[src/rtl/task_sequencer.sv]
// rtl/task_sequencer.sv - experiment scheduler: optional SPI config pass, then N task runs with idle gaps
// Optional per-step watchdog enabled by defining SEQ_WATCHDOG_EN.
module task_sequencer #(
  parameter int CNT_W = 16,
  parameter int GAP_W = 32,
  parameter int TO_W  = 32
) (
  input  logic             clk,
  input  logic             rst,
  input  logic             start,
  input  logic             abort,
  input  logic             cfg_en_config,
  input  logic [CNT_W-1:0] cfg_nrun,
  input  logic [GAP_W-1:0] cfg_tgap,
  input  logic [TO_W-1:0]  cfg_timeout,
  input  logic             done_spi,
  input  logic             done_task,
  output logic             trigger_config,
  output logic             trigger_task,
  output logic             busy,
  output logic             done,
  output logic             error,
  output logic [CNT_W-1:0] run_cnt,
  output logic [2:0]       state
);

  localparam logic [2:0] S_IDLE = 3'd0;
  localparam logic [2:0] S_CFG  = 3'd1;
  localparam logic [2:0] S_RUN  = 3'd2;
  localparam logic [2:0] S_GAP  = 3'd3;
  localparam logic [2:0] S_FIN  = 3'd4;
  localparam logic [2:0] S_ERR  = 3'd5;

  logic [2:0]       state_q, state_d;
  logic             trig_cfg_q, trig_cfg_d;
  logic             trig_task_q, trig_task_d;
  logic             rearm_q, rearm_d;
  logic             error_q, error_d;
  logic [CNT_W-1:0] run_cnt_q, run_cnt_d;
  logic [GAP_W-1:0] gap_q, gap_d;
  logic [CNT_W-1:0] nrun_q;
  logic [GAP_W-1:0] tgap_q;
  logic             done_spi_q, done_task_q;

  logic             rise_spi, rise_task, accept;
  logic [CNT_W-1:0] run_next;

  assign rise_spi  = done_spi & ~done_spi_q;
  assign rise_task = done_task & ~done_task_q;
  assign accept    = (state_q == S_IDLE) && start && !abort;
  assign run_next  = (run_cnt_q == '1) ? run_cnt_q : run_cnt_q + CNT_W'(1);

`ifdef SEQ_WATCHDOG_EN
  logic [TO_W-1:0] tout_q, wd_q, wd_d;
  logic            wd_expire;

  assign wd_expire = (tout_q != '0) && ((wd_q + TO_W'(1)) == tout_q);

  // Counter restarts on every CFG/RUN entry, including a zero-gap RUN re-entry.
  always_comb begin
    wd_d = '0;
    if ((state_d == S_CFG || state_d == S_RUN) && state_d == state_q && !rearm_d)
      wd_d = wd_q + TO_W'(1);
  end

  always_ff @(posedge clk or negedge rst) begin
    if (!rst) begin
      tout_q <= '0;
      wd_q   <= '0;
    end else begin
      wd_q <= wd_d;
      if (accept) tout_q <= cfg_timeout;
    end
  end
`else
  logic wd_expire;
  logic unused_timeout;
  assign wd_expire      = 1'b0;
  assign unused_timeout = ^cfg_timeout;
`endif

  always_comb begin
    state_d     = state_q;
    trig_cfg_d  = 1'b0;
    trig_task_d = 1'b0;
    rearm_d     = 1'b0;
    error_d     = error_q;
    run_cnt_d   = run_cnt_q;
    gap_d       = gap_q;
    case (state_q)
      S_IDLE: if (accept) begin
        error_d   = 1'b0;
        run_cnt_d = '0;
        if (cfg_en_config) begin
          state_d    = S_CFG;
          trig_cfg_d = 1'b1;
        end else if (cfg_nrun != '0) begin
          state_d     = S_RUN;
          trig_task_d = 1'b1;
        end else begin
          state_d = S_FIN;
        end
      end
      S_CFG: begin
        if (abort) state_d = S_IDLE;
        else if (rise_spi) begin
          if (nrun_q != '0) begin
            state_d     = S_RUN;
            trig_task_d = 1'b1;
          end else begin
            state_d = S_FIN;
          end
        end else if (wd_expire) begin
          state_d = S_ERR;
          error_d = 1'b1;
        end
      end
      S_RUN: begin
        if (abort) state_d = S_IDLE;
        else if (rise_task) begin
          run_cnt_d = run_next;
          if (run_next == nrun_q) state_d = S_FIN;
          else if (tgap_q != '0) begin
            state_d = S_GAP;
            gap_d   = tgap_q - GAP_W'(1);
          end else begin
            rearm_d = 1'b1;
          end
        end else if (wd_expire) begin
          state_d = S_ERR;
          error_d = 1'b1;
        end else begin
          trig_task_d = rearm_q;
        end
      end
      S_GAP: begin
        if (abort) state_d = S_IDLE;
        else if (gap_q == '0) begin
          state_d     = S_RUN;
          trig_task_d = 1'b1;
        end else begin
          gap_d = gap_q - GAP_W'(1);
        end
      end
      S_FIN:   state_d = S_IDLE;
      S_ERR:   state_d = S_IDLE;
      default: state_d = S_IDLE;
    endcase
  end

  always_ff @(posedge clk or negedge rst) begin
    if (!rst) begin
      state_q     <= S_IDLE;
      trig_cfg_q  <= 1'b0;
      trig_task_q <= 1'b0;
      rearm_q     <= 1'b0;
      error_q     <= 1'b0;
      run_cnt_q   <= '0;
      gap_q       <= '0;
      nrun_q      <= '0;
      tgap_q      <= '0;
      done_spi_q  <= 1'b0;
      done_task_q <= 1'b0;
    end else begin
      state_q     <= state_d;
      trig_cfg_q  <= trig_cfg_d;
      trig_task_q <= trig_task_d;
      rearm_q     <= rearm_d;
      error_q     <= error_d;
      run_cnt_q   <= run_cnt_d;
      gap_q       <= gap_d;
      done_spi_q  <= done_spi;
      done_task_q <= done_task;
      if (accept) begin
        nrun_q <= cfg_nrun;
        tgap_q <= cfg_tgap;
      end
    end
  end

  // An abort arriving in FIN suppresses the completion pulse.
  assign done           = (state_q == S_FIN) && !abort;
  assign busy           = (state_q != S_IDLE);
  assign trigger_config = trig_cfg_q;
  assign trigger_task   = trig_task_q;
  assign error          = error_q;
  assign run_cnt        = run_cnt_q;
  assign state          = state_q;

endmodule

[config.mk]
export PLATFORM = asap7
export DESIGN_NAME = task_sequencer
export DESIGN_NICKNAME = d
export VERILOG_FILES = /design/src/rtl/task_sequencer.sv
export SDC_FILE = /design/constraint.sdc
export NUM_CORES = 1
export LEC_CHECK = 0
export BUFFER_PORTS_ARGS = -buffer_cell BUFx4_ASAP7_75t_R
export CAP_MARGIN = 20
export CORE_MARGIN = 1
export CORE_UTILIZATION = 50
export CORNER = TC
export DETAILED_ROUTE_END_ITERATION = 7
export PLACE_DENSITY = 0.77
export SETUP_SLACK_MARGIN = 40.0
export SLEW_MARGIN = 30
export SYNTH_ARGS = -nofsm -noshare
export SYNTH_HDL_FRONTEND = slang
export SYNTH_SLANG_ARGS = --single-unit
[constraint.sdc]
# times in ps, capacitances in fF
create_clock -name clk -period 1260 [get_ports clk]
set_clock_uncertainty 10 [all_clocks]
set_input_delay 63 -clock clk [delete_from_list [all_inputs] [get_ports clk]]
set_output_delay 63 -clock clk [all_outputs]
set_load 0.5 [all_outputs]
==> reports/qor.txt, run 1 <==
Status = complete, no violations
Die X = 16.59 um
Synth Flop Type = DFFASRHQNx1
Root buffer cell = BUFx4
CP top delay family = simple AND/OR/NAND/NOR gates
Final HPWL DP = 1728 um
Clock buffer depth = 2
Share of synthesized registers carrying an async set or reset = 1.000
Worst-margin pin slew = 184.4 ps
Reg clk slew, reported paths = 34 ps
WL M3 = 1131 um
Pins over their slew limit = 0
Clk Latency, worst-skew pair = 71 ps
First-pass GRT wire length = 3730 um
Area occupied by registers = 39.42 um2
Critical path's largest stage delay = 123 ps
Post-layout util = 0.5875
Num CTS Buffers = 9
CTS resizes = 0
Grt ovf = 0
DRT M2 WL = 894 um
WL/cell = 2.247 um
Share of cells above drive strength 1 = 0.2976
Total GRT Usage = 0.1029
FILL cells = 1091
Distinct cells, synth = 46
Number of synthesized register bits = 104
Final hold vios = 0
CTS Sinks = 104
Setup Viol. Count Final = 0
Hold-fix buffers, CTS = 3
DR WL M4 = 276 um
Cell area after synthesis = 106.5 um2
Cell count after synthesis = 783
Fmax = 1.456 GHz
Vias in the first global route = 7326
Die area = 275.3 um2
Crit path buf inv count = 2
Site Rows = 53
Post-Route WL = 2353 um
Crit start category = flip-flop
Crit Path Class = flip-flop to flip-flop
DRT Pass-1 Iters = 4
Arrival time at the worst endpoint = 727 ps
Ratio of final minimum period to clock period = 0.5449
DRT iter0 DRCs = 161
Overall power = 0.5756 mW
# DRC = 0
GPL Wtd Cong = 0.5706
Post-CTS setup buffers = 0
Share of the yosys chip area belonging to registers = 0.3703
Cell Pwr Density = 4714 nW/um2
Largest net degree at the start of global routing = 70
# diodes = 0
H-Tree Depth = 3
Synth Warn # = 1
Fin nets = 1023
Worst setup EP type = flip-flop
Most frequent cells in the layout = DFFASRHQNx1 (104), TIEHIx1 (104), AO21x1 (91)
Slowest-stage cell, CP = DFFASRHQNx1
Initial core utilization = 0.5122
Rel. slew slack = 0.4237
Setup TNS = 0 ps
Final ANT Viol Nets = 0
Leakage = 87.94 nW
Synthesized area per cell = 0.1360 um2
Most frequent CP cell = AND4x1
Final Critical Period = 686.6 ps
Core area = 207.9 um2
P&R area growth vs syn = 14.69%
Die height = 16.59 um
Vias per cell = 7.794
CTS tree = done
CP max FO = 29
Port Buffer Count = 77
Max cap viols = 0
Crit-path cells = INVx1, OR3x1, BUFx3, AO21x1, AND4x1, AND4x1, AND2x2, AND4x1, AOI211x1, OAI22x1
Required time worst endpoint = 1300 ps
I/O pins = 111
Unrepaired setup endpoints after global routing = false
Maximum vdd ir drop = 1.385 mV
Multi-input gate area = 60.16 um2
Worst hold-check path type = primary input to flip-flop
DR vias = 8160
report_power, final:
group,internal [mW],leakage [nW],switching (mW)
combinational,0.169,68.0,0.137
sequential,0.150,17.8,0.0643
clock,0.0188,2.09,0.0365
Yosys cell counts, types with 4 or more instances:
master       number  area share
DFFASRHQNx1     104        0.37
AND2x2           46       0.038
AND5x1           18       0.020
NAND2x1          51       0.042
AO21x1           92       0.076
BUFx3             9      0.0074
BUFx6f            4      0.0055
AND3x1           34       0.028
OA21x2           47       0.045
XOR2x2            5      0.0075
AO221x1           5      0.0068
XNOR2x2          20       0.030
OA31x2            9       0.018
AND4x1           41       0.039
INVx1            51       0.021
AOI21x1          12       0.013
OR4x1            21       0.020
AOI211x1          6      0.0099
OAI21x1          17       0.019
OA211x2           7      0.0077
BUFx4f            4      0.0044
AO22x1            4      0.0049
OR3x1            25       0.021
NOR2x1           55       0.045
AO211x2           4      0.0088
OR2x2            15       0.012
OR5x1             6      0.0066
BUFx2            37       0.025
worst reg2reg max path: cells and delay by family (launching register included):
| family | cells | stage delay [ps] |
|---|---|---|
| buffers and inverters | 2 | 166 |
| AND/OR/NAND/NOR | 5 | 290 |
| flip-flops | 1 | 123 |
| AO/OA/AOI/OAI | 3 | 80 |
through the flow:
stage	area, um2	hold WS (ps)	instances	setup WS, ps
6_report	122.1	4.338	1047	573.4
5_1_grt	122.1	0.04727	1047	556.6
4_1_cts	120.6	1.645	1039	584.5
3_5_place_dp	118.4	53.55	1020	589.4
3_3_place_gp	117.7	52.53	1018	595.3
2_1_floorplan	111.0	31.84	886	804.5
registers in the layout, indices dropped and copies added (netlist names):
name,count
gap_q,32
tgap_q,32
nrun_q,16
run_cnt,16
state,3
done_spi_q,1
done_task_q,1
rearm_q,1
trigger_config,1
trigger_task,1
cell families (layout without fill, tap and decap cells):
| logic type | count (synthesis) | in the layout | synth area share |
|---|---|---|---|
| buffers and inverters | 106 | 161 | 0.06408 |
| xor gates and xnor gates | 28 | 28 | 0.04259 |
| AOI/OAI and AO/OA | 222 | 222 | 0.2380 |
| and+or+nand+nor | 321 | 321 | 0.2843 |
| DFF | 104 | 104 | 0.3703 |
| other | 2 | 105 | 0.0008216 |
area by class of cell:
class	instances	area share
tap	106	0.02531
tie	105	0.03761
multi-input combinational	571	0.4926
clock inverter	6	0.006805
inverter	52	0.01874
clock buffer	10	0.008954
timing repair buffer	93	0.08715
sequential	104	0.3228
final timing paths:
| path | slack [ps] | end | start | cells after the start |
|---|---|---|---|---|
| max | 573 | gap_q[27] | state[2] | 10 |
| max reg2reg | 573 | gap_q[27] | state[2] | 10 |
| min | 4 | tgap_q[27] | cfg_tgap[27] | 2 |
| min in group asynchronous | 17 | run_cnt[7] | rst | 3 |
| min reg2reg | 52 | gap_q[27] | gap_q[27] | 1 |
| max in group asynchronous | 1106 | gap_q[9] | rst | 5 |
metal layers:
metal,share of wire,vias up,track usage
M6,0,0,0
M3,0.48,613,0.2003
M5,0.021,0,0.01835
M4,0.12,58,0.02757
M1,-,3005,-
M7,0,-,0
M2,0.38,4484,0.2568
Note: power is estimated with default switching activity, not from simulation.
==> inputs of run 2 (changes only) <==
clock period = 700 ps   (was 1260 ps; I/O delays follow)
==> run 2 against run 1 <==
Via count increased by 7.7%. Non-clock buffer count increased by 104. Flip-flop and latch count unchanged. Clock power increased by 71%. Total power increased by 82%. Sequential share of layout area decreased by 1.7 points. Register-to-register slack got worse by 440 ps. Hold slack got worse by 0.34 ps.
==> reports/qor.txt, run 2 (synthesized netlist as in run 1, its figures left out) <==
Status = complete, no violations
DRT Pass-1 Iters = 4
Maximum vdd ir drop = 2.460 mV
Pins over their slew limit = 0
Worst hold-check path type = primary input to asynchronous set/reset pin
# diodes = 0
Most frequent cells in the layout = BUFx2 (107), DFFASRHQNx1 (104), TIEHIx1 (104)
Clock buffer depth = 2
Crit start category = flip-flop
Die area = 275.3 um2
R2R Setup Slk = 132 ps
Grt ovf = 0
GR Layer Usage M3 = 0.2107
Share of cells above drive strength 1 = 0.3675
Site Rows = 53
Clk Latency, worst-skew pair = 72 ps
Crit Path Class = flip-flop to flip-flop
Final Non-Filler Cells = 1151
Total GRT Usage = 0.1081
M2 Usage GRT = 0.2679
CTS Sinks = 104
WL/cell = 2.140 um
Overall power = 1.045 mW
GRT busiest layer = M2
Final HPWL DP = 1759 um
CTS tree = done
Vias in the first global route = 7740
Reg clk slew, reported paths = 36 ps
Core area = 207.9 um2
Max cap viols = 0
Initial core utilization = 0.5122
R2R cell count = 10
Fmax = 1.761 GHz
CP max FO = 29
DR vias = 8787
Final ANT Viol Nets = 0
Cell Pwr Density = 8108 nW/um2
Die X = 16.59 um
Worst setup EP type = flip-flop
Leakage = 93.45 nW
Setup Viol. Count Final = 0
Post-CTS setup buffers = 0
Port Buffer Count = 77
Post-placement cell area = 119.2 um2
Post-route cell area = 128.9 um2
Commonest non-fill, non-tap cell in the layout = BUFx2
Post-Route WL = 2463 um
Worst-margin pin slew = 185.5 ps
Ratio of final minimum period to clock period = 0.8111
Die height = 16.59 um
P&R area growth vs syn = 21.05%
H-Tree Depth = 3
I/O pins = 111
GR M4 Demand/Resource = 0.02772
Largest regs = gap_q (32), tgap_q (32)
Required time worst endpoint = 743 ps
Num CTS Buffers = 9
Rel. slew slack = 0.4202
GPL Wtd Cong = 0.5689
Placed Cells = 1027
Fin Hold WS = 3.996 ps
Place WS = 142.0 ps
Setup TNS = 0 ps
Fin nets = 1127
First-pass GRT wire length = 3913 um
Final Critical Period = 567.8 ps
Largest net degree at the start of global routing = 57
# DRC = 0
Post-layout util = 0.6200
Vias per cell = 7.634
Arrival time at the worst endpoint = 611 ps
DRT iter0 DRCs = 229
Root buffer cell = BUFx4
Worst setup margin = 132.2 ps
Unrepaired setup endpoints after global routing = false
Final hold vios = 0
## run 2: cell count changes in the layout (fill, tap and decap cells not counted), sizes merged
cell and change:
BUF +105, CKINVDC -1
## run 2: where the power goes
| part | leakage, nW | internal, mW | switching, mW |
|---|---|---|---|
| Sequential | 17.8 | 0.270 | 0.118 |
| Clock | 1.85 | 0.0305 | 0.0638 |
| Combinational | 73.8 | 0.313 | 0.250 |
## run 2: worst max-delay path, cell delays in order (launching register included)
cell,delay (ps)
DFFASRHQNx1,91
OR4x1,83
OR2x6,48
OR4x1,52
XNOR2x1,32
AOI211x1,17
AND4x2,43
AO21x2,74
BUFx6f,48
OR3x1,21
OA21x2,21
## run 2: routing by layer
metal | up-vias | routed length, um
M7 | - | 0
M6 | 0 | 0
M5 | 0 | 53
M4 | 56 | 288
M3 | 676 | 1204
M2 | 4843 | 916
M1 | 3212 | -
## run 2: worst paths after layout
| path | from | end |
|---|---|---|
| max | run_cnt[5] | gap_q[13] |
| min | rst | nrun_q[10] |
| max reg2reg | run_cnt[5] | gap_q[13] |
| min reg2reg | gap_q[26] | gap_q[26] |
| max in group asynchronous | rst | gap_q[11] |
| min in group clk | cfg_en_config | trigger_config |
## run 2: layout make-up
cell class | count | area, um2
repair buffers | 197 | 17.76
clock buffers | 11 | 1.064
inverters | 52 | 2.289
clock inverters | 5 | 0.5103
fillers | 1097 | 78.98
tie cells | 105 | 4.593
well taps | 106 | 3.091
flip-flops and latches | 104 | 39.42
multi-input cells | 571 | 60.16
## run 2: timing repair
item,in CTS,in global routing
endpoints found under the hold margin,86,0
gates resized for setup,0,0
hold buffers,105,0
==> inputs of run 3 (changes only) <==
clock period = 566 ps   (was 700 ps; I/O delays follow)
==> run 3 against run 2 <==
Count of clock-buffer cells in the layout decreased by 1. Largest power group unchanged. Total power increased by 26%. Die area unchanged. Critical path depth unchanged. Largest cell class unchanged.
==> reports/qor.txt, run 3 (synthesized netlist as in run 1, its figures left out) <==
Post-Route WL = 2540 um
Required time worst endpoint = 609 ps
Final Critical Period = 510.2 ps
Max Used Layer = M5
DR WL M4 = 315 um
Largest net degree at the start of global routing = 60
Arrival time at the worst endpoint = 553 ps
Share of cells above drive strength 1 = 0.3822
Cell Pwr Density = 10020 nW/um2
H-Tree Depth = 3
I/O pins = 111
Critical path's largest stage delay = 82 ps
Clock buffer depth = 2
Num CTS Buffers = 9
CP max FO = 21
DRT M2 WL = 946 um
Final Non-Filler Cells = 1176
DRT iter0 DRCs = 191
Root buffer cell = BUFx4
CTS tree = done
Final hold vios = 0
CTS Sinks = 104
Core area = 207.9 um2
Crit Path Class = flip-flop to flip-flop
Setup TNS = 0 ps
WL M3 = 1224 um
Die height = 16.59 um
First-pass GRT wire length = 3938 um
WL/cell = 2.160 um
Placed Cells = 1048
Die X = 16.59 um
Commonest non-fill, non-tap cell in the layout = BUFx2
FILL cells = 1067
Post-layout util = 0.6298
Status = complete, no violations
Unrepaired setup endpoints after global routing = false
Die area = 275.3 um2
Fin nets = 1153
Crit start category = flip-flop
Overall power = 1.312 mW
Worst-margin pin slew = 189.4 ps
Port Buffer Count = 77
Crit path buf inv count = 2
Final HPWL DP = 1764 um
CP top delay family = simple AND/OR/NAND/NOR gates
Grt ovf = 0
# DRC = 0
Total GRT Usage = 0.1092
DRT Pass-1 Iters = 4
# diodes = 0
Most frequent cells in the layout = BUFx2 (107), DFFASRHQNx1 (104), TIEHIx1 (104)
Leakage = 97.15 nW
Worst setup EP type = flip-flop
GPL Wtd Cong = 0.5713
Setup Viol. Count Final = 0
DR vias = 8884
Rel. slew slack = 0.4080
Pins over their slew limit = 0
Vias per cell = 7.554
P&R area growth vs syn = 22.95%
Maximum vdd ir drop = 3.135 mV
Vias in the first global route = 7734
Max cap viols = 0
Final ANT Viol Nets = 0
Largest regs = gap_q (32), tgap_q (32)
Site Rows = 53
Slowest-stage cell, CP = DFFASRHQNx1
Fmax = 1.960 GHz
Reg clk slew, reported paths = 34 ps
Ratio of final minimum period to clock period = 0.9015
Worst hold-check path type = primary input to flip-flop
Initial core utilization = 0.5122
Crit-path cells = OR4x1, OR2x6, OR4x1, XNOR2x1, AOI211x1, AND4x2, AO21x2, BUFx6f, BUFx6f, OA21x2
Clk Latency, worst-skew pair = 70 ps
## run 3: changes by cell type in the layout (fill, tap and decap cells not counted), sizes merged
cell,before,now
BUF,208,233
CKINVDC,0,1
INV,57,56
## run 3: cell type report
type / instances / area (um2) / area share
Timing Repair Buffer: 223 / 19.57 / 0.1495
Inverter: 52 / 2.289 / 0.01749
Tap cell: 106 / 3.091 / 0.02361
Sequential cell: 104 / 39.42 / 0.3011
Clock inverter: 5 / 0.6998 / 0.005346
Multi-Input combinational cell: 571 / 60.16 / 0.4595
Clock buffer: 10 / 1.094 / 0.008353
Tie cell: 105 / 4.593 / 0.03508
## run 3: worst paths after layout
kind	to	startpoint	cells after the start	slack [ps]
worst min register to register	gap_q[27]	gap_q[27]	1	52
worst max register to register	gap_q[3]	run_cnt[3]	10	56
worst min-delay path	tgap_q[11]	cfg_tgap[11]	4	3
max in group asynchronous	gap_q[8]	rst	5	470
min in group asynchronous	gap_q[13]	rst	5	15
worst max-delay path	gap_q[3]	run_cnt[3]	10	56
## run 3: what timing repair did
| item | CTS | global route |
|---|---|---|
| endpoints found under the setup margin | 0 | 7 |
| endpoints found under the hold margin | 115 | 1 |
| setup buffers | 0 | 5 |
| hold buffers | 107 | 1 |
## run 3: power by group
group	switching [mW]	leakage, nW	internal, mW	total, mW
sequential	0.125	17.8	0.334	0.459
clock	0.0784	1.92	0.0402	0.119
combinational	0.336	77.4	0.398	0.734
## run 3: stage by stage
step	instance area [um2]	hold WS (ps)	setup slack, ps
floorplan	111.0	-2.863	110.5
global placement	120.4	32.82	55.37
detailed placement	120.7	32.92	49.67
CTS	130.3	0.02156	48.73
global route	130.9	0.1449	43.79
finish	130.9	3.356	55.77
## run 3: tightest hold or removal path, cell delays in order
cell    delay, ps
BUFx2          15
BUFx4          24
BUFx2          18
AO21x1         19
## run 3: metal layers
metal,vias to the layer above,GRT usage
M1,3262,-
M2,4867,0.2741
M3,698,0.2112
M4,57,0.02856
M5,0,0.02068
M6,0,0
M7,-,0
